### config.mk
export PLATFORM = asap7
export DESIGN_NAME = td4_clock_ctrl
export DESIGN_NICKNAME = d
export VERILOG_FILES = /design/src/rtl/td4_clock_ctrl.sv
export SDC_FILE = /design/constraint.sdc
export NUM_CORES = 1
export LEC_CHECK = 0
export ABC_AREA = 1
export BUFFER_PORTS_ARGS = -buffer_cell BUFx2_ASAP7_75t_R
export CAP_MARGIN = 5
export CORE_UTILIZATION = 50
export CORNER = TC
export DETAILED_ROUTE_END_ITERATION = 10
export HOLD_SLACK_MARGIN = 6.0
export PLACE_DENSITY_LB_ADDON = 0.2
export SETUP_SLACK_MARGIN = 5.0
export SLEW_MARGIN = 5
export SYNTH_ARGS = -nofsm -noshare
export SYNTH_HDL_FRONTEND = slang
export SYNTH_SLANG_ARGS = --single-unit
### constraint.sdc
# times in ps, capacitances in fF
create_clock -name clk -period 290 [get_ports clk]
set_clock_uncertainty 20 [all_clocks]
set_input_delay 14.5 -clock clk [delete_from_list [all_inputs] [get_ports clk]]
set_output_delay 14.5 -clock clk [all_outputs]
set_load 5 [all_outputs]
### src/rtl/td4_clock_ctrl.sv
// Clock-enable generator for the TD4 core: halt, push-button single-step, slow and fast auto-run.
// Optional button debounce is built only when CLKCTRL_DEBOUNCE_EN is defined.
module td4_clock_ctrl #(
    parameter int unsigned SLOW_DIV        = 10485760,
    parameter int unsigned FAST_DIV        = 1048576,
    parameter int unsigned DEBOUNCE_CYCLES = 1000000
) (
    input  logic       clk,
    input  logic       rst,
    input  logic [1:0] mode,
    input  logic       step_btn,
    input  logic       halt_req,
    output logic       tick,
    output logic       clk_led,
    output logic [1:0] run_state
);

    typedef enum logic [1:0] {
        S_HALT = 2'b00,
        S_STEP = 2'b01,
        S_RUN  = 2'b10
    } state_t;

    localparam logic [31:0] SLOW_LAST = 32'(SLOW_DIV - 1);
    localparam logic [31:0] FAST_LAST = 32'(FAST_DIV - 1);

    if (SLOW_DIV < 2 || FAST_DIV < 2 || DEBOUNCE_CYCLES < 1) begin : g_bad_params
        $error("td4_clock_ctrl: SLOW_DIV/FAST_DIV must be >= 2 and DEBOUNCE_CYCLES >= 1");
    end

    logic [1:0]  mode_s1_q, mode_s2_q;
    logic        btn_s1_q, btn_s2_q;
    logic [1:0]  sync_vld_q;
    logic        btn_q, btn_prev_q, arm_q, edge_q, edge_d, rise;
    state_t      state_q, state_d;
    logic        fast_q, fast_d, chg;
    logic [31:0] presc_q, presc_d;
    logic        tick_q, tick_d, led_q, led_d;

    always_ff @(posedge clk) begin
        if (rst) begin
            mode_s1_q  <= 2'b00;
            mode_s2_q  <= 2'b00;
            btn_s1_q   <= 1'b0;
            btn_s2_q   <= 1'b0;
            sync_vld_q <= 2'b00;
        end else begin
            mode_s1_q  <= mode;
            mode_s2_q  <= mode_s1_q;
            btn_s1_q   <= step_btn;
            btn_s2_q   <= btn_s1_q;
            sync_vld_q <= {sync_vld_q[0], 1'b1};
        end
    end

`ifdef CLKCTRL_DEBOUNCE_EN
    localparam logic [31:0] DB_LAST = 32'(DEBOUNCE_CYCLES - 1);
    logic        btn_db_q;
    logic [31:0] db_cnt_q;

    always_ff @(posedge clk) begin
        if (rst) begin
            btn_db_q <= 1'b0;
            db_cnt_q <= '0;
        end else if (btn_s2_q != btn_db_q) begin
            if (db_cnt_q == DB_LAST) begin
                btn_db_q <= btn_s2_q;
                db_cnt_q <= '0;
            end else begin
                db_cnt_q <= db_cnt_q + 32'd1;
            end
        end else begin
            db_cnt_q <= '0;
        end
    end

    assign btn_q = btn_db_q;
`else
    assign btn_q = btn_s2_q;
`endif

    // A button held through reset must be seen released before a press can count.
    assign rise = btn_q & ~btn_prev_q & arm_q;

    always_ff @(posedge clk) begin
        if (rst) begin
            state_q <= S_HALT;
            fast_q  <= 1'b0;
        end else begin
            state_q <= state_d;
            fast_q  <= fast_d;
        end
    end

    always_comb begin
        state_d = S_HALT;
        fast_d  = mode_s2_q[0];
        unique case (mode_s2_q)
            2'b00:   state_d = S_HALT;
            2'b01:   state_d = S_STEP;
            default: state_d = S_RUN;
        endcase
    end

    always_comb begin
        chg     = (state_d != state_q) || (state_d == S_RUN && fast_d != fast_q);
        tick_d  = 1'b0;
        presc_d = presc_q;
        edge_d  = rise && (state_q == S_STEP) && (state_d == S_STEP);
        if (chg) begin
            presc_d = '0;
        end else begin
            unique case (state_q)
                S_RUN: begin
                    if (!halt_req) begin
                        if (presc_q == (fast_q ? FAST_LAST : SLOW_LAST)) begin
                            tick_d  = 1'b1;
                            presc_d = '0;
                        end else begin
                            presc_d = presc_q + 32'd1;
                        end
                    end
                end
                S_STEP: begin
                    tick_d  = edge_q;
                    presc_d = '0;
                end
                default: presc_d = '0;
            endcase
        end
        led_d = led_q ^ tick_d;
    end

    always_ff @(posedge clk) begin
        if (rst) begin
            presc_q    <= '0;
            tick_q     <= 1'b0;
            led_q      <= 1'b0;
            btn_prev_q <= 1'b0;
            arm_q      <= 1'b0;
            edge_q     <= 1'b0;
        end else begin
            presc_q    <= presc_d;
            tick_q     <= tick_d;
            led_q      <= led_d;
            btn_prev_q <= btn_q;
            arm_q      <= arm_q | (sync_vld_q[1] & ~btn_s2_q);
            edge_q     <= edge_d;
        end
    end

    assign tick      = tick_q;
    assign clk_led   = led_q;
    assign run_state = state_q;

endmodule

### asap7_excerpts/config.mk
# Excerpt of asap7/config.mk
# A value set with ?= is a default, which the design's own settings replace.
export DONT_USE_CELLS          = *x1p*_ASAP7* *xp*_ASAP7*
export DONT_USE_CELLS          += SDF* ICG*
export IO_PLACER_H             ?= M4
export IO_PLACER_V             ?= M5
export MIN_ROUTING_LAYER       ?= M2
export MIN_CLK_ROUTING_LAYER   ?= M4
export MAX_ROUTING_LAYER       ?= M7
### asap7_excerpts/tech.lef
# Excerpt of asap7/lef/asap7_tech_1x_201209.lef
LAYER M2
  TYPE ROUTING ;
  DIRECTION HORIZONTAL ;
  WIDTH 0.018 ;
  PITCH 0.045 0.036 ;
END M2
LAYER M3
  TYPE ROUTING ;
  DIRECTION VERTICAL ;
  PITCH 0.036 ;
  WIDTH 0.018 ;
END M3
LAYER M4
  TYPE ROUTING ;
  DIRECTION HORIZONTAL ;
  PITCH 0.048 ;
  WIDTH 0.024 ;
END M4
LAYER M5
  TYPE ROUTING ;
  DIRECTION VERTICAL ;
  PITCH 0.048 ;
  WIDTH 0.024 ;
END M5
LAYER M6
  TYPE ROUTING ;
  DIRECTION HORIZONTAL ;
  PITCH 0.064 ;
  WIDTH 0.032 ;
END M6
LAYER M7
  TYPE ROUTING ;
  DIRECTION VERTICAL ;
  PITCH 0.064 ;
  WIDTH 0.032 ;
  TYPE ROUTING ;
  DIRECTION VERTICAL ;
END M7
# Excerpt of asap7/lef/asap7sc7p5t_28_R_1x_220121a.lef
SITE asap7sc7p5t
  CLASS CORE ;
  SIZE 0.054 BY 0.270 ;
END asap7sc7p5t
### asap7_excerpts/setRC.tcl
# Excerpt of asap7/setRC.tcl
# Resistance in kohm and capacitance in fF, per um of wire. Final timing uses extracted values instead.
set_layer_rc -layer M2 -resistance 4.62311E-02 -capacitance 1.84542E-01
set_layer_rc -layer M3 -resistance 3.63251E-02 -capacitance 1.53955E-01
set_layer_rc -layer M4 -resistance 2.03083E-02 -capacitance 1.89434E-01
set_layer_rc -layer M5 -resistance 1.93005E-02 -capacitance 1.71593E-01
set_layer_rc -layer M6 -resistance 1.18619E-02 -capacitance 1.76146E-01
set_layer_rc -layer M7 -resistance 1.25311E-02 -capacitance 1.47030E-01
set_wire_rc -signal -resistance 3.23151E-02 -capacitance 1.73323E-01
set_wire_rc -clock -resistance 5.13971E-02 -capacitance 1.44549E-01
### asap7_excerpts/cells.lib
/* An excerpt, not the whole library; the values are those that the flow read. It holds, for a
   selection of cell families, the type with the most total area after synthesis of run 1. It also
   covers part of the worst setup path after layout of run 1. Some of that path's arcs have their
   delay table, in full. Of an arc's conditions, only those that set its delay on the path are kept.
   Further tables are examples, with their first few index points only. Units and nominal
   conditions, the same in each file, are given once. Other cells, attributes and tables are
   omitted. */
/* asap7/lib/NLDM/asap7sc7p5t_INVBUF_RVT_TT_nldm_220122.lib.gz */
library (asap7sc7p5t_INVBUF_RVT_TT_nldm_211120) {
  delay_model : table_lookup;
  capacitive_load_unit (1,ff);
  leakage_power_unit : "1pW";
  time_unit : "1ps";
  voltage_unit : "1V";
  nom_temperature : 25;
  nom_voltage : 0.7;
  operating_conditions (PVT_0P7V_25C) {
    process : 1;
    temperature : 25;
    voltage : 0.7;
  }
  lu_table_template (delay_template_7x7_x1) {
    variable_1 : input_net_transition;
    variable_2 : total_output_net_capacitance;
  }
  cell (BUFx6f_ASAP7_75t_R) {
    area : 0.1458;
    pin (Y) {
      direction : output;
      function : "A";
      timing () {
        related_pin : "A";
        timing_sense : positive_unate;
        timing_type : combinational;
        cell_rise (delay_template_7x7_x1) {
          index_1 ("5, 10, 20, 40, 80, 160, 320");
          index_2 ("2.88, 5.76, 11.52, 23.04, 46.08, 92.16, 184.32");
          values ( \
            "14.6889, 17.1104, 21.3629, 29.3102, 44.8283, 75.684, 137.297", \
            "16.4199, 18.8364, 23.095, 31.0416, 46.5694, 77.4367, 139.047", \
            "19.7255, 22.1322, 26.3731, 34.3126, 49.7557, 80.5637, 142.182", \
            "24.7103, 27.1907, 31.4782, 39.4574, 54.9336, 85.8037, 147.427", \
            "31.5073, 34.1041, 38.4662, 46.4557, 61.9693, 92.7839, 154.335", \
            "40.4254, 43.3018, 47.886, 55.9021, 71.342, 102.21, 164.215", \
            "51.7087, 55.0676, 60.1395, 68.4044, 83.7605, 114.497, 176.085" \
          );
        }
      }
    }
    pin (A) {
      direction : input;
      capacitance : 1.20287;
    }
  }
}
/* asap7/lib/NLDM/asap7sc7p5t_OA_RVT_TT_nldm_211120.lib.gz */
library (asap7sc7p5t_OA_RVT_TT_nldm_211120) {
  lu_table_template (delay_template_7x7_x1) {
    variable_1 : input_net_transition;
    variable_2 : total_output_net_capacitance;
  }
  cell (OAI21x1_ASAP7_75t_R) {
    area : 0.11664;
    pin (Y) {
      direction : output;
      function : "(!A1 * !A2) + (!B)";
      timing () {
        related_pin : "B";
        timing_sense : negative_unate;
        timing_type : combinational;
        when : "(!A1 * A2)";
        cell_fall (delay_template_7x7_x1) {
          index_1 ("5, 10, 20, 40, 80, 160, 320");
          index_2 ("0.72, 1.44, 2.88, 5.76, 11.52, 23.04, 46.08");
          values ( \
            "8.22744, 10.3949, 14.5718, 22.8155, 39.2879, 71.8663, 137.19", \
            "9.81541, 11.8825, 16.1018, 24.424, 40.7615, 73.4679, 138.733", \
            "12.418, 15.0063, 19.373, 27.5656, 44.0847, 76.5652, 142.019", \
            "15.9785, 19.4435, 25.0625, 34.3845, 50.7779, 83.1818, 148.368", \
            "20.6534, 25.3402, 32.9824, 45.1841, 64.108, 96.8758, 162.109", \
            "26.772, 32.9743, 43.1117, 59.5788, 85.2036, 123.983, 189.428", \
            "34.6669, 42.8067, 56.4126, 78.2367, 112.787, 164.733, 242.815" \
          );
        }
      }
    }
    pin (A1) {
      direction : input;
      capacitance : 1.1124;
    }
    pin (A2) {
      direction : input;
      capacitance : 0.952497;
    }
    pin (B) {
      direction : input;
      capacitance : 1.25069;
    }
  }
}
/* asap7/lib/NLDM/asap7sc7p5t_SEQ_RVT_TT_nldm_220123.lib */
library (asap7sc7p5t_SEQ_RVT_TT_nldm_220123) {
  power_lut_template (passive_power_template_7x1) {
    variable_1 : input_transition_time;
  }
  cell (DFFHQNx1_ASAP7_75t_R) {
    area : 0.2916;
    leakage_power () {
      value : 229.737;
    }
    pin (QN) {
      direction : output;
      function : "IQN";
    }
    pin (CLK) {
      direction : input;
      capacitance : 0.474736;
      internal_power () {
        when : "(!D * !QN)";
        fall_power (passive_power_template_7x1) {
          index_1 ("5, 10, 20");
          values ( \
            "0.573837, 0.570405, 0.564506" \
          );
        }
      }
    }
    pin (D) {
      direction : input;
      capacitance : 0.558822;
    }
    ff (IQN,IQNN) {
      clocked_on : "CLK";
      next_state : "!D";
    }
  }
}
/* asap7/lib/NLDM/asap7sc7p5t_SIMPLE_RVT_TT_nldm_211120.lib.gz */
library (asap7sc7p5t_SIMPLE_RVT_TT_nldm_211120) {
  lu_table_template (delay_template_7x7_x1) {
    variable_1 : input_net_transition;
    variable_2 : total_output_net_capacitance;
  }
  cell (AND2x4_ASAP7_75t_R) {
    area : 0.1458;
    pin (Y) {
      direction : output;
      function : "(A * B)";
      timing () {
        related_pin : "B";
        timing_sense : positive_unate;
        timing_type : combinational;
        cell_rise (delay_template_7x7_x1) {
          index_1 ("5, 10, 20, 40, 80, 160, 320");
          index_2 ("2.88, 5.76, 11.52, 23.04, 46.08, 92.16, 184.32");
          values ( \
            "18.6756, 22.2682, 28.5449, 40.2857, 63.2685, 109.031, 200.424", \
            "20.1789, 23.7591, 30.0405, 41.7883, 64.7817, 110.548, 201.936", \
            "23.3771, 26.9482, 33.2286, 44.9868, 67.9941, 113.772, 205.17", \
            "28.2726, 31.9331, 38.3142, 50.109, 73.11, 118.879, 210.289", \
            "34.775, 38.4717, 44.768, 56.6828, 79.77, 125.643, 216.998", \
            "43.2358, 47.1337, 53.5716, 65.3114, 88.4222, 134.665, 225.958", \
            "53.4335, 57.8262, 64.5998, 76.3532, 99.2799, 145.099, 236.736" \
          );
        }
      }
    }
    pin (A) {
      direction : input;
      capacitance : 1.02282;
    }
    pin (B) {
      direction : input;
      capacitance : 0.986417;
    }
  }
  cell (NAND2x1_ASAP7_75t_R) {
    area : 0.08748;
    leakage_power () {
      value : 91.2355;
    }
    pin (Y) {
      direction : output;
      function : "(!A) + (!B)";
    }
    pin (A) {
      direction : input;
      capacitance : 0.990183;
    }
    pin (B) {
      direction : input;
      capacitance : 0.990331;
    }
  }
  cell (NOR2x1_ASAP7_75t_R) {
    area : 0.08748;
    leakage_power () {
      value : 82.0628;
    }
    pin (Y) {
      direction : output;
      function : "(!A * !B)";
    }
    pin (A) {
      direction : input;
      capacitance : 1.00136;
    }
    pin (B) {
      direction : input;
      capacitance : 1.01718;
    }
  }
}
Use of the excerpt's cells after synthesis of run 1
Cells by type: DFFHQNx1 (count 48, total area 13.997 um^2); NOR2x1 (count 40, total area 3.499 um^2); NAND2x1 (count 35, total area 3.062 um^2); OAI21x1 (count 9, total area 1.050 um^2); AND2x4 (count 2, total area 0.292 um^2); BUFx6f (count 2, total area 0.292 um^2); other types (27) (count 122, total area 11.577 um^2); total (count 258, total area 33.767 um^2).

Slew, load and delay along the final worst setup path of run 1
Loads are pin plus wire capacitance. Wire resistance can move a delay away from a plain table lookup.

Kind: register to register. Clock arrival at the launching flip-flop: 58.2 ps.

Arc by arc: DFFHQNx1 (arc CLK to QN, transitions rise to fall, input wire delay 0.0 ps, input slew 47.4 ps, fanout 4, load 4.24 fF, arc delay 76.7 ps, output arrival 134.9 ps); NAND2x2 (arc A to Y, transitions fall to rise, input wire delay 0.4 ps, input slew 45.6 ps, fanout 2, load 2.35 fF, arc delay 25.0 ps, output arrival 160.3 ps); XOR2x1 (arc B to Y, transitions rise to rise, input wire delay 0.1 ps, input slew 25.2 ps, fanout 1, load 1.04 fF, arc delay 24.7 ps, output arrival 185.1 ps); AND2x4 (arc B to Y, transitions rise to rise, input wire delay 0.1 ps, input slew 18.0 ps, fanout 2, load 2.78 fF, arc delay 22.5 ps, output arrival 207.7 ps); NAND2x2 (arc B to Y, transitions rise to fall, input wire delay 0.2 ps, input slew 11.4 ps, fanout 1, load 2.15 fF, arc delay 9.6 ps, output arrival 217.6 ps); NOR2x2 (arc B to Y, transitions fall to rise, input wire delay 0.2 ps, input slew 14.6 ps, fanout 8, load 9.02 fF, arc delay 26.1 ps, output arrival 243.9 ps); BUFx6f (arc A to Y, transitions rise to rise, input wire delay 1.1 ps, input slew 46.6 ps, fanout 8, load 9.53 fF, arc delay 30.7 ps, output arrival 275.7 ps); OAI21x1 (arc B to Y, transitions rise to fall, input wire delay 1.0 ps, input slew 20.3 ps, fanout 1, load 1.33 fF, arc delay 14.6 ps, output arrival 291.3 ps); AOI21x1 (arc B to Y, transitions fall to rise, input wire delay 0.2 ps, input slew 17.1 ps, fanout 1, load 0.61 fF, arc delay 13.4 ps, output arrival 304.9 ps).

Data arrival time: 305.0 ps. Required time: 312.6 ps. Path slack: 7.7 ps.

==> flow_summary.html, run 1 <==
<table>
<tr><th>Metric</th><th>Value</th></tr>
<tr><th colspan="2">Final layout</th></tr>
<tr><td>Proportion of layout cells with a drive suffix above 1</td><td>33.9%</td></tr>
<tr><td>Leading cell types in the layout, fill and taps excluded</td><td>DFFHQNx1_ASAP7_75t_R (48), NOR2x1_ASAP7_75t_R (40), BUFx2_ASAP7_75t_R (36)</td></tr>
<tr><td>Area of the multi-input gates</td><td>17.9 sq um</td></tr>
<tr><td>Number of fill cells in the layout</td><td>338</td></tr>
<tr><td>Final std cells w/o fill</td><td>376</td></tr>
<tr><td>Most common cell after layout, fill and taps aside</td><td>DFFHQNx1_ASAP7_75t_R</td></tr>
<tr><td>N_diodes</td><td>0</td></tr>
<tr><td>Non-Filler Cell Area, Final</td><td>40.9 sq um</td></tr>
<tr><td>Area delta synth-&gt;final</td><td>21.1%</td></tr>
<tr><td>Register cell area after layout</td><td>14.0 sq um</td></tr>
<tr><td>Layout net count</td><td>321</td></tr>
<tr><th colspan="2">Yosys</th></tr>
<tr><td>Number of distinct standard cells referenced by the synthesized netlist</td><td>33</td></tr>
<tr><td>Yosys top cell area share</td><td>41.5%</td></tr>
<tr><td>Sequential fraction of the synthesis area</td><td>41.5%</td></tr>
<tr><td>Synthesized area divided by synthesized cell count</td><td>0.131 sq um</td></tr>
<tr><td>Area contributors post-synth</td><td>DFFHQNx1_ASAP7_75t_R (41%), NOR2x1_ASAP7_75t_R (10%), NAND2x1_ASAP7_75t_R (9.1%)</td></tr>
<tr><td>Number of standard cells after synthesis</td><td>258</td></tr>
<tr><td>Warnings from Yosys</td><td>1</td></tr>
<tr><td>Number of nets in the synthesized netlist</td><td>264</td></tr>
<tr><td>Total standard cell area after synthesis</td><td>33.8 sq um</td></tr>
<tr><td>Library cell occupying the most area in the post-synthesis netlist</td><td>DFFHQNx1_ASAP7_75t_R</td></tr>
<tr><td>Prevailing post-synth register cell</td><td>DFFHQNx1_ASAP7_75t_R</td></tr>
<tr><td>FF+latch count, synth</td><td>48</td></tr>
<tr><td>Asr flop ratio synth</td><td>0%</td></tr>
<tr><th colspan="2">Min path</th></tr>
<tr><td>Start point of the worst min-delay path</td><td>mode[0]</td></tr>
<tr><td>Kind of path behind the tightest hold check</td><td>input port to register</td></tr>
<tr><th colspan="2">Clocking</th></tr>
<tr><td>Number of buffers created by CTS</td><td>5</td></tr>
<tr><td>Number of levels the H-tree was split into</td><td>2</td></tr>
<tr><td>Clock edge transition at the registers on the reported setup and hold paths</td><td>47 ps</td></tr>
<tr><td>Clock tree from TritonCTS</td><td>built</td></tr>
<tr><td>Clock Latency Late Sink</td><td>58 ps</td></tr>
<tr><td>Max clock buf depth</td><td>2</td></tr>
<tr><td>Root buf cell</td><td>BUFx2_ASAP7_75t_R</td></tr>
<tr><td>Number of clock sinks</td><td>48</td></tr>
<tr><th colspan="2">Timing</th></tr>
<tr><td>Part of the cycle the worst path needs</td><td>97.4%</td></tr>
<tr><td>Peak clock frequency supported by timing</td><td>3540 MHz</td></tr>
<tr><td>Count of final max-slew check failures</td><td>0</td></tr>
<tr><td>Clock period minus worst slack</td><td>282 ps</td></tr>
<tr><td>Count of endpoints failing hold in the final timing report</td><td>0</td></tr>
<tr><td>Final setup fails</td><td>0</td></tr>
<tr><td>Transition time at the pin with the least slew margin</td><td>55.6 ps</td></tr>
<tr><td>Setup repair after global routing missed its margin</td><td>true</td></tr>
<tr><td>Slew margin rel.</td><td>82.6%</td></tr>
<tr><th colspan="2">Worst setup path</th></tr>
<tr><td>Startpoint kind of the worst setup timing path</td><td>register</td></tr>
<tr><td>Required time worst endpoint</td><td>313 ps</td></tr>
<tr><td>Critical-path maximum fanout</td><td>8</td></tr>
<tr><td>Start of the worst register-to-register path</td><td>mode_s2_q[1]</td></tr>
<tr><td>Setup slack, reg-to-reg</td><td>8 ps</td></tr>
<tr><td>Worst setup path class</td><td>register to register</td></tr>
<tr><td>Arrival time of data at the critical path endpoint</td><td>305 ps</td></tr>
<tr><td>Worst setup startpoint</td><td>mode_s2_q[1]</td></tr>
<tr><td>Setup crit end kind</td><td>register</td></tr>
<tr><th colspan="2">Global routing</th></tr>
<tr><td>Largest net degree at the start of global routing</td><td>16</td></tr>
<tr><td>Number of global-route vias before repair</td><td>2120</td></tr>
<tr><td>First-pass GRT wire length</td><td>816 microns</td></tr>
<tr><td>Gr usage total</td><td>6.11%</td></tr>
<tr><td>Grt total ovfl</td><td>0</td></tr>
<tr><th colspan="2">Routing</th></tr>
<tr><td>M2 Routed Length</td><td>203 microns</td></tr>
<tr><td>Routed WL per cell</td><td>1.29 microns</td></tr>
<tr><td>Antenna Violating Nets Remaining</td><td>0</td></tr>
<tr><td>Routed wire length on M4</td><td>17 microns</td></tr>
<tr><td>Number of detailed-routing iterations run before antenna repair</td><td>3</td></tr>
<tr><td>Avg Vias per Cell</td><td>5.69</td></tr>
<tr><td>Initial detailed-routing violation count</td><td>39</td></tr>
<tr><td>Routed length on M3</td><td>255 microns</td></tr>
<tr><td>Number of vias after detailed routing</td><td>2141</td></tr>
<tr><td>Routed wire length</td><td>485 microns</td></tr>
<tr><td>Number of DRC violations after detailed routing</td><td>0</td></tr>
<tr><th colspan="2">Die</th></tr>
<tr><td>Die area</td><td>104 sq um</td></tr>
<tr><td>Ports</td><td>10</td></tr>
<tr><td>Chip Width</td><td>10.2 microns</td></tr>
<tr><td>Vert. Die Dim</td><td>10.2 microns</td></tr>
<tr><td>FP Rows</td><td>30</td></tr>
<tr><td>Area of the core region</td><td>66.0 sq um</td></tr>
<tr><td>Starting density of the core</td><td>51.1%</td></tr>
<tr><th colspan="2">Run</th></tr>
<tr><td>Max_cap viols</td><td>0</td></tr>
<tr><th colspan="2">Outcome</th></tr>
<tr><td>Outcome</td><td>completed</td></tr>
<tr><th colspan="2">Power and ir drop</th></tr>
<tr><td>Total power divided by cell area</td><td>9120 nW/um^2</td></tr>
<tr><td>Maximum vdd ir drop</td><td>3.04 mV</td></tr>
<tr><td>Leakage component of the power</td><td>36.9 nW</td></tr>
<tr><th colspan="2">Place</th></tr>
<tr><td>Number of placed cells counting well taps</td><td>338</td></tr>
<tr><td>Post-DP HPWL</td><td>348 microns</td></tr>
<tr><td>Number of buffers inserted by port buffering</td><td>9</td></tr>
<tr><td>Placed instance area</td><td>37.1 sq um</td></tr>
<tr><td>Weighted congestion reported at the end of routability-driven placement</td><td>0.517</td></tr>
</table>
[through the flow]
| step | TNS, ps | worst slack (ps) | utilization, % | hold slack, ps | total power [mW] |
|---|---|---|---|---|---|
| 4_1_cts | 0 | 5.71 | 61.0 | 6.58 | 0.374 |
| 3_3_place_gp | 0 | 11.9 | 56.2 | 18.3 | 0.219 |
| 2_1_floorplan | 0 | 10.9 | - | 1.54 | 0.217 |
| 3_5_place_dp | 0 | 10.3 | 56.2 | 18.5 | 0.219 |
| 5_1_grt | -3.54 | -2.94 | 61.9 | 12.2 | 0.381 |
| 6_report | 0 | 7.68 | 61.9 | 15.3 | 0.373 |
[routing by layer]
metal | part of all wire [%] | vias up | track usage, %
M1 | - | 927 | -
M3 | 53 | 41 | 13.0
M4 | 3.5 | 10 | 2.00
M6 | 0 | 0 | 0
M5 | 2.1 | 0 | 1.63
M2 | 42 | 1163 | 12.9
M7 | 0 | - | 0
[critical path, stage by stage, from the launching register on]
cell and delay [ps]:
DFFHQNx1_ASAP7_75t_R 77, NAND2x2_ASAP7_75t_R 25, XOR2x1_ASAP7_75t_R 25, AND2x4_ASAP7_75t_R 23
NAND2x2_ASAP7_75t_R 10, NOR2x2_ASAP7_75t_R 26, BUFx6f_ASAP7_75t_R 31, OAI21x1_ASAP7_75t_R 15
AOI21x1_ASAP7_75t_R 13
[Yosys cell counts (4+ instances only)]
master	n
DFFHQNx1_ASAP7_75t_R	48
NOR2x1_ASAP7_75t_R	40
NAND2x1_ASAP7_75t_R	35
INVx1_ASAP7_75t_R	29
AND3x1_ASAP7_75t_R	17
AND2x2_ASAP7_75t_R	13
OAI21x1_ASAP7_75t_R	9
OR3x1_ASAP7_75t_R	8
AND3x2_ASAP7_75t_R	6
NOR2x2_ASAP7_75t_R	6
AO21x1_ASAP7_75t_R	5
AOI21x1_ASAP7_75t_R	4
[kinds of logic (layout without fill, tap and decap cells)]
family | after synthesis | after routing | synth area share (%)
XOR/XNOR | 3 | 3 | 1.47
buffers and inverters | 37 | 95 | 5.87
AO/OA/AOI/OAI | 25 | 25 | 9.20
AND/OR/NAND/NOR | 145 | 145 | 42.0
flip-flops | 48 | 48 | 41.5
[what timing repair did]
action | in CTS | in global routing
resized for setup | 0 | 2
setup endpoints to repair | 9 | 14
hold buffers | 20 | 1
pin swaps | 0 | 6
setup buffers | 4 | 4
gates cloned | 0 | 1
endpoints found under the hold margin | 21 | 1
[power by group]
part           leakage (nW)  switching (mW)  internal [mW]  total (mW)
Combinational          24.5         0.00884         0.0102      0.0191
Clock                  1.91          0.0646         0.0920       0.157
Sequential             10.6         0.00152          0.196       0.197
Total                  36.9          0.0749          0.298       0.373
[final timing paths]
| check | end | depth (start not counted) |
|---|---|---|
| setup / recovery | presc_q[30] | 8 |
| hold / removal | mode_s1_q[0] | 6 |
| setup reg to reg | presc_q[30] | 8 |
| hold reg to reg | mode_s2_q[0] | 1 |
[state kept, by name, indices dropped and copies added, names as in the netlist, 2 cells and up]
signal	flops
run_state	2
mode_s1_q	2
mode_s2_q	2
presc_q	32
sync_vld_q	2
[layout make-up]
type | count | share of cell area (%)
inverter | 33 | 3.71
timing repair buffer | 54 | 10.7
sequential | 48 | 34.2
multi-input combinational | 173 | 43.7
clock buffer | 8 | 3.32
tap | 60 | 4.28
Note: power is estimated with default switching activity, not from simulation.
==> inputs of run 2 (changes only) <==
Settings changed: CORE_ASPECT_RATIO set to 0.9, CTS_BUF_LIST set to BUFx8_ASAP7_75t_R, SLEW_MARGIN 5 to 20.
==> flow_summary.html, run 2 (same netlist as run 1, synthesis figures left out) <==
<table>
<tr><th>Metric</th><th>Value</th></tr>
<tr><th colspan="2">Timing</th></tr>
<tr><td>Part of the cycle the worst path needs</td><td>95.5% (-1.9 points)</td></tr>
<tr><td>Peak clock frequency supported by timing</td><td>3610 MHz (+2.0%)</td></tr>
<tr><td>Setup repair after global routing missed its margin</td><td>false</td></tr>
<tr><td>Slew margin rel.</td><td>82.4% (-0.25 points)</td></tr>
<tr><td>Clock period minus worst slack</td><td>277 ps (-5.46 ps)</td></tr>
<tr><td>Setup Total Neg Slack</td><td>0 ps (unchanged)</td></tr>
<tr><td>Count of endpoints failing hold in the final timing report</td><td>0 (unchanged)</td></tr>
<tr><td>Transition time at the pin with the least slew margin</td><td>56.4 ps (+0.811 ps)</td></tr>
<tr><td>Final setup fails</td><td>0 (unchanged)</td></tr>
<tr><td>Count of final max-slew check failures</td><td>0 (unchanged)</td></tr>
<tr><th colspan="2">Min path</th></tr>
<tr><td>Number of stages on the worst hold path</td><td>4 (-2)</td></tr>
<tr><td>Start point of the worst min-delay path</td><td>halt_req</td></tr>
<tr><td>Kind of path behind the tightest hold check</td><td>input port to register</td></tr>
<tr><td>Worst hold endpoint</td><td>presc_q[0]</td></tr>
<tr><th colspan="2">Power and ir drop</th></tr>
<tr><td>Total power divided by cell area</td><td>8950 nW/um^2 (-1.8%)</td></tr>
<tr><td>Leakage component of the power</td><td>35.4 nW (-4.1%)</td></tr>
<tr><td>Tot Pwr</td><td>357 uW (-4.3%)</td></tr>
<tr><td>Maximum vdd ir drop</td><td>2.74 mV (-9.9%)</td></tr>
<tr><th colspan="2">Global routing</th></tr>
<tr><td>Gr usage total</td><td>5.79% (-0.32 points)</td></tr>
<tr><td>Largest net degree at the start of global routing</td><td>16 (unchanged)</td></tr>
<tr><td>Grt total ovfl</td><td>0 (unchanged)</td></tr>
<tr><td>Number of global-route vias before repair</td><td>1933 (-8.8%)</td></tr>
<tr><td>First-pass GRT wire length</td><td>796 microns (-2.5%)</td></tr>
<tr><th colspan="2">Place</th></tr>
<tr><td>Number of placed cells counting well taps</td><td>337 (-0.30%)</td></tr>
<tr><td>Number of buffers inserted by port buffering</td><td>9 (unchanged)</td></tr>
<tr><td>Weighted congestion reported at the end of routability-driven placement</td><td>0.538 (+4.1%)</td></tr>
<tr><td>Placed instance area</td><td>37.2 sq um (about the same)</td></tr>
<tr><td>Post-DP HPWL</td><td>362 microns (+4.0%)</td></tr>
<tr><th colspan="2">Worst setup path</th></tr>
<tr><td>Crit path depth</td><td>8 (unchanged)</td></tr>
<tr><td>Startpoint kind of the worst setup timing path</td><td>register</td></tr>
<tr><td>Setup slack, reg-to-reg</td><td>13 ps (+5 ps)</td></tr>
<tr><td>Required time worst endpoint</td><td>307 ps (-6 ps)</td></tr>
<tr><td>Critical register-to-register path endpoint</td><td>presc_q[27]</td></tr>
<tr><td>Worst setup path class</td><td>register to register</td></tr>
<tr><td>CP delay by family, top</td><td>simple AND/OR/NAND/NOR gates</td></tr>
<tr><td>Setup crit end kind</td><td>register</td></tr>
<tr><td>Start of the worst register-to-register path</td><td>presc_q[1]</td></tr>
<tr><td>Slowest CP cell</td><td>DFFHQNx1_ASAP7_75t_R</td></tr>
<tr><td>Critical-path maximum fanout</td><td>6 (-2)</td></tr>
<tr><td>Worst setup startpoint</td><td>presc_q[1]</td></tr>
<tr><td>Arrival time of data at the critical path endpoint</td><td>294 ps (-11 ps)</td></tr>
<tr><td>Largest stage delay on the critical path</td><td>63 ps (-13 ps)</td></tr>
<tr><td>Buf+Inv Stages, Crit Path</td><td>0 (-1)</td></tr>
<tr><td>Logic depth of the worst register-to-register path</td><td>8 (unchanged)</td></tr>
<tr><td>Cell-by-cell trace of the critical path</td><td>NOR2x1, NAND2x1, NOR2x2, AND3x4, NAND2x2, OR2x2, NOR2x1, NOR2x2</td></tr>
<tr><th colspan="2">Routing</th></tr>
<tr><td>Number of detailed-routing iterations run before antenna repair</td><td>3 (unchanged)</td></tr>
<tr><td>Routed wire length on M4</td><td>26 microns (+53%)</td></tr>
<tr><td>Routed length on M3</td><td>212 microns (-17%)</td></tr>
<tr><td>Routed WL per cell</td><td>1.30 microns (+0.74%)</td></tr>
<tr><td>Antenna Violating Nets Remaining</td><td>0 (unchanged)</td></tr>
<tr><td>Avg Vias per Cell</td><td>5.67 (-0.47%)</td></tr>
<tr><td>Number of DRC violations after detailed routing</td><td>0 (unchanged)</td></tr>
<tr><td>Routed wire length</td><td>473 microns (-2.5%)</td></tr>
<tr><td>Initial detailed-routing violation count</td><td>45 (+15%)</td></tr>
<tr><td>M2 Routed Length</td><td>226 microns (+11%)</td></tr>
<tr><td>Number of vias after detailed routing</td><td>2063 (-3.6%)</td></tr>
<tr><th colspan="2">Run</th></tr>
<tr><td>Max_cap viols</td><td>0 (unchanged)</td></tr>
<tr><th colspan="2">Clocking</th></tr>
<tr><td>Number of levels the H-tree was split into</td><td>2 (unchanged)</td></tr>
<tr><td>Root buf cell</td><td>BUFx8_ASAP7_75t_R</td></tr>
<tr><td>Clock Latency Late Sink</td><td>49 ps (-9 ps)</td></tr>
<tr><td>Max clock buf depth</td><td>2 (unchanged)</td></tr>
<tr><td>Clock edge transition at the registers on the reported setup and hold paths</td><td>19 ps (-29 ps)</td></tr>
<tr><td>Number of clock sinks</td><td>48 (unchanged)</td></tr>
<tr><td>Clock tree from TritonCTS</td><td>built</td></tr>
<tr><td>Number of buffers created by CTS</td><td>5 (unchanged)</td></tr>
<tr><th colspan="2">Final layout</th></tr>
<tr><td>Layout net count</td><td>313 (-2.5%)</td></tr>
<tr><td>Proportion of layout cells with a drive suffix above 1</td><td>32.1% (-1.7 points)</td></tr>
<tr><td>Register containing the most flip-flops in the final layout</td><td>presc_q</td></tr>
<tr><td>Area delta synth-&gt;final</td><td>18.0%</td></tr>
<tr><td>N_diodes</td><td>0 (unchanged)</td></tr>
<tr><td>Flip-flop count of the largest register, all copies and words added</td><td>32 (unchanged)</td></tr>
<tr><td>Most common cell after layout, fill and taps aside</td><td>DFFHQNx1_ASAP7_75t_R</td></tr>
<tr><td>Leading cell types in the layout, fill and taps excluded</td><td>DFFHQNx1_ASAP7_75t_R (48), NOR2x1_ASAP7_75t_R (40), NAND2x1_ASAP7_75t_R (35)</td></tr>
<tr><td>Non-Filler Cell Area, Final</td><td>39.9 sq um (-2.5%)</td></tr>
<tr><td>Final std cells w/o fill</td><td>364 (-3.2%)</td></tr>
<tr><th colspan="2">Die</th></tr>
<tr><td>Vert. Die Dim</td><td>9.80 microns (-4.1%)</td></tr>
<tr><td>Die area</td><td>104 sq um (about the same)</td></tr>
<tr><td>Chip Width</td><td>10.7 microns (+4.4%)</td></tr>
<tr><td>Area of the core region</td><td>64.9 sq um (-1.7%)</td></tr>
<tr><td>Starting density of the core</td><td>52.0% (+0.90 points)</td></tr>
<tr><td>Ports</td><td>10 (unchanged)</td></tr>
<tr><td>FP Rows</td><td>28 (-6.7%)</td></tr>
<tr><th colspan="2">Outcome</th></tr>
<tr><td>Outcome</td><td>completed</td></tr>
</table>
## run 2: cell types whose count changed in the layout (fill, tap and decap cells not counted), sizes merged
cell,delta
BUF,-10
INV,+2
## run 2: metal layers
layer,vias to the layer above,GRT usage (%),part of all wire (%)
M6,0,0,0
M2,1091,14.6,48
M1,912,-,-
M5,0,1.31,1.5
M4,10,2.01,5.5
M7,-,0,0
M3,50,10.4,45
## run 2: where the power goes
group	switching (mW)	leakage [nW]	internal, mW
Sequential	0.00155	10.6	0.197
Combinational	0.00802	23.2	0.00838
Clock	0.0674	1.64	0.0740
## run 2: cell type report
type                    instances  area, sq um
clock buffers                   6         1.05
clock inverters                 2        0.175
fillers                       336         25.0
inverters                      33         1.52
multi-input cells             173         17.8
flip-flops and latches         48         14.0
well taps                      56         1.63
repair buffers                 46         3.69
## run 2: repair_timing
action / in CTS / in global routing
hold buffers: 16 / 0
hold endpoints to repair: 18 / 0
pin swaps: 0 / 1
setup buffers: 1 / 2
resized for setup: 1 / 1
setup endpoints to repair: 1 / 14
## run 2: worst max path at each step
stage | to
floorplan | presc_q[31]
global placement | presc_q[31]
detailed placement | presc_q[31]
CTS | presc_q[6]
global route | presc_q[27]
finish | presc_q[27]
## run 2: metrics by stage
stage | hold WS, ps | setup slack, ps | util [%]
final | 9.35 | 13.1 | 61.4
after global routing | 10.9 | 5.21 | 61.4
after CTS | 9.46 | 9.21 | 61.1
after detailed placement | 18.4 | -3.06 | 57.3
after global placement | 18.4 | 1.43 | 57.3
after floorplan | 1.54 | 10.9 | -
## run 2: worst min-delay path: cells and delay by family
family / cells / cell delay, ps
buffers and inverters: 2 / 36
AND/OR/NAND/NOR: 2 / 42
==> inputs of run 3 (changes only) <==
Settings changed: MAX_ROUTING_LAYER set to M5.
==> flow_summary.html, run 3 (same netlist as run 1, synthesis figures left out) <==
<table>
<tr><th>Metric</th><th>Value</th></tr>
<tr><th colspan="2">Outcome</th></tr>
<tr><td>Outcome</td><td>completed</td></tr>
<tr><th colspan="2">Power and ir drop</th></tr>
<tr><td>Fraction of power spent switching nets</td><td>23.5% (+1.9 points)</td></tr>
<tr><td>Part of the total power dissipated in sequential elements</td><td>55.9% (about the same)</td></tr>
<tr><td>Total power divided by cell area</td><td>8910 nW/um^2 (-0.47%)</td></tr>
<tr><td>Maximum vdd ir drop</td><td>3.87 mV (+41%)</td></tr>
<tr><td>Clock power share</td><td>39.5% (about the same)</td></tr>
<tr><td>Switching power</td><td>83.4 uW (+8.4%)</td></tr>
<tr><td>Leakage component of the power</td><td>35.4 nW (about the same)</td></tr>
<tr><td>Comb power frac</td><td>4.6% (about the same)</td></tr>
<tr><td>Internal Power</td><td>272 uW (-2.9%)</td></tr>
<tr><th colspan="2">Place</th></tr>
<tr><td>Post-DP HPWL</td><td>370 microns (+2.4%)</td></tr>
<tr><td>Number of placed cells counting well taps</td><td>337 (unchanged)</td></tr>
<tr><td>Weighted congestion reported at the end of routability-driven placement</td><td>0.557 (+3.5%)</td></tr>
<tr><td>Pre-CTS WS</td><td>-3.99 ps (-0.933 ps)</td></tr>
<tr><td>Number of buffers inserted by port buffering</td><td>9 (unchanged)</td></tr>
<tr><th colspan="2">Routing</th></tr>
<tr><td>Avg Vias per Cell</td><td>5.70 (+0.63%)</td></tr>
<tr><td>Antenna Violating Nets Remaining</td><td>0 (unchanged)</td></tr>
<tr><td>Number of DRC violations after detailed routing</td><td>0 (unchanged)</td></tr>
<tr><td>Number of detailed-routing iterations run before antenna repair</td><td>4 (+1)</td></tr>
<tr><td>Number of vias after detailed routing</td><td>2076 (+0.63%)</td></tr>
<tr><td>Routed wire length</td><td>479 microns (+1.3%)</td></tr>
<tr><td>Routed WL per cell</td><td>1.32 microns (+1.3%)</td></tr>
<tr><td>Initial detailed-routing violation count</td><td>28 (-38%)</td></tr>
<tr><th colspan="2">Final layout</th></tr>
<tr><td>Proportion of layout cells with a drive suffix above 1</td><td>32.1% (unchanged)</td></tr>
<tr><td>Register containing the most flip-flops in the final layout</td><td>presc_q</td></tr>
<tr><td>Area delta synth-&gt;final</td><td>18.0% (about the same)</td></tr>
<tr><td>Most common cell after layout, fill and taps aside</td><td>DFFHQNx1_ASAP7_75t_R</td></tr>
<tr><td>Final std cells w/o fill</td><td>364 (unchanged)</td></tr>
<tr><td>Leading cell types in the layout, fill and taps excluded</td><td>DFFHQNx1_ASAP7_75t_R (48), NOR2x1_ASAP7_75t_R (40), NAND2x1_ASAP7_75t_R (35)</td></tr>
<tr><td>N_diodes</td><td>0 (unchanged)</td></tr>
<tr><td>Flip-flop count of the largest register, all copies and words added</td><td>32 (unchanged)</td></tr>
<tr><td>Layout net count</td><td>313 (unchanged)</td></tr>
<tr><th colspan="2">Timing</th></tr>
<tr><td>Peak clock frequency supported by timing</td><td>3610 MHz (about the same)</td></tr>
<tr><td>Worst hold slack after final layout</td><td>10.3 ps (+0.990 ps)</td></tr>
<tr><td>Setup slack after layout</td><td>13.3 ps (+0.172 ps)</td></tr>
<tr><td>Setup Total Neg Slack</td><td>0 ps (unchanged)</td></tr>
<tr><td>Count of endpoints failing hold in the final timing report</td><td>0 (unchanged)</td></tr>
<tr><td>Clock period minus worst slack</td><td>277 ps (-0.172 ps)</td></tr>
<tr><td>Count of final max-slew check failures</td><td>0 (unchanged)</td></tr>
<tr><td>Final setup fails</td><td>0 (unchanged)</td></tr>
<tr><td>Transition time at the pin with the least slew margin</td><td>55.9 ps (-0.455 ps)</td></tr>
<tr><td>Setup repair after global routing missed its margin</td><td>true</td></tr>
<tr><td>Slew margin rel.</td><td>82.5% (+0.14 points)</td></tr>
<tr><td>Part of the cycle the worst path needs</td><td>95.4% (about the same)</td></tr>
<tr><th colspan="2">Global routing</th></tr>
<tr><td>Grt total ovfl</td><td>0 (unchanged)</td></tr>
<tr><td>Largest net degree at the start of global routing</td><td>18 (+2)</td></tr>
<tr><td>First-pass GRT wire length</td><td>833 microns (+4.6%)</td></tr>
<tr><td>Gr usage total</td><td>7.82% (+2.0 points)</td></tr>
<tr><td>Number of global-route vias before repair</td><td>1997 (+3.3%)</td></tr>
<tr><th colspan="2">Clocking</th></tr>
<tr><td>Max clock buf depth</td><td>2 (unchanged)</td></tr>
<tr><td>Clock Latency Late Sink</td><td>49 ps (about the same)</td></tr>
<tr><td>Number of clock sinks</td><td>48 (unchanged)</td></tr>
<tr><td>Clock tree from TritonCTS</td><td>built</td></tr>
<tr><td>Number of levels the H-tree was split into</td><td>2 (unchanged)</td></tr>
<tr><td>Number of buffers created by CTS</td><td>5 (unchanged)</td></tr>
<tr><td>Root buf cell</td><td>BUFx8_ASAP7_75t_R</td></tr>
<tr><td>Clock edge transition at the registers on the reported setup and hold paths</td><td>20 ps (about the same)</td></tr>
<tr><th colspan="2">Die</th></tr>
<tr><td>Area of the core region</td><td>64.9 sq um (unchanged)</td></tr>
<tr><td>Die area</td><td>104 sq um (unchanged)</td></tr>
<tr><td>Chip Width</td><td>10.7 microns (unchanged)</td></tr>
<tr><td>FP Rows</td><td>28 (unchanged)</td></tr>
<tr><td>Ports</td><td>10 (unchanged)</td></tr>
<tr><td>Starting density of the core</td><td>52.0% (unchanged)</td></tr>
<tr><td>Vert. Die Dim</td><td>9.80 microns (unchanged)</td></tr>
<tr><th colspan="2">Worst setup path</th></tr>
<tr><td>Arrival time of data at the critical path endpoint</td><td>301 ps (+7 ps)</td></tr>
<tr><td>Startpoint kind of the worst setup timing path</td><td>register</td></tr>
<tr><td>Setup slack, reg-to-reg</td><td>13 ps (about the same)</td></tr>
<tr><td>Start of the worst register-to-register path</td><td>mode_s2_q[0]</td></tr>
<tr><td>Critical-path maximum fanout</td><td>7 (+1)</td></tr>
<tr><td>Worst setup path class</td><td>register to register</td></tr>
<tr><td>Setup crit end kind</td><td>register</td></tr>
<tr><td>Logic depth of the worst register-to-register path</td><td>8 (unchanged)</td></tr>
<tr><td>Critical register-to-register path endpoint</td><td>presc_q[25]</td></tr>
<tr><td>Required time worst endpoint</td><td>314 ps (+7 ps)</td></tr>
<tr><th colspan="2">Min path</th></tr>
<tr><td>Kind of path behind the tightest hold check</td><td>input port to register</td></tr>
<tr><td>Number of stages on the worst hold path</td><td>4 (unchanged)</td></tr>
<tr><td>Start point of the worst min-delay path</td><td>halt_req</td></tr>
<tr><td>Worst hold endpoint</td><td>presc_q[0]</td></tr>
<tr><th colspan="2">Run</th></tr>
<tr><td>Max_cap viols</td><td>0 (unchanged)</td></tr>
</table>
-- run 3: worst max-delay path by stage --
stage	start	endpoint	slack, ps
2_1_floorplan	presc_q[4]	presc_q[31]	11
3_3_place_gp	presc_q[4]	presc_q[31]	1
3_5_place_dp	presc_q[4]	presc_q[31]	-4
4_1_cts	mode_s2_q[1]	presc_q[6]	9
5_1_grt	mode_s2_q[1]	presc_q[13]	5
6_report	mode_s2_q[0]	presc_q[25]	13
-- run 3: power by group through the flow --
stage                     Clock (mW)  Sequential [mW]  Combinational [mW]
after floorplan                    0            0.206              0.0107
after global placement             0            0.206              0.0127
after detailed placement           0            0.206              0.0128
after CTS                      0.143            0.199              0.0163
after global routing           0.147            0.199              0.0172
final                          0.140            0.199              0.0164
-- run 3: through the flow --
step	utilization (%)	power, mW	instance area (sq um)
6_report	61.4	0.355	39.8
4_1_cts	61.1	0.358	39.6
3_5_place_dp	57.3	0.219	37.2
5_1_grt	61.4	0.363	39.8
2_1_floorplan	-	0.217	33.8
3_3_place_gp	57.3	0.219	37.2
-- run 3: routing by layer --
layer  part of all wire, %  vias up  track usage (%)  wire, microns
M7                       0        -                -              0
M6                       0        0                -              0
M5                     1.9        0             1.43              9
M4                     4.2        9             2.01             20
M3                      46       46             11.2            222
M2                      47     1109             14.7            227
M1                       -      912                -              -
-- run 3: repair_timing --
item                                    4_1_cts  5_1_grt
endpoints found under the setup margin        2       12
hold buffers                                 16        0
endpoints found under the hold margin        18        0
gates resized for setup                       1        1
setup buffers                                 1        2
-- run 3: final cells by class --
type,count,area [sq um]
Sequential cell,48,14.0
Fill cell,337,25.1
Tap cell,56,1.63
Timing Repair Buffer,46,3.69
Clock inverter,3,0.335
Clock buffer,5,0.875
Multi-Input combinational cell,173,17.8
Inverter,33,1.52
-- run 3: worst max-delay path: stages, from the launching register on --
cell and delay, ps:
DFFHQNx1_ASAP7_75t_R 66, XNOR2x2_ASAP7_75t_R 41, AO21x1_ASAP7_75t_R 22, AND2x4_ASAP7_75t_R 21
NAND2x2_ASAP7_75t_R 12, NOR2x2_ASAP7_75t_R 24, BUFx3_ASAP7_75t_R 33, NAND2x1_ASAP7_75t_R 18
AOI21x1_ASAP7_75t_R 10
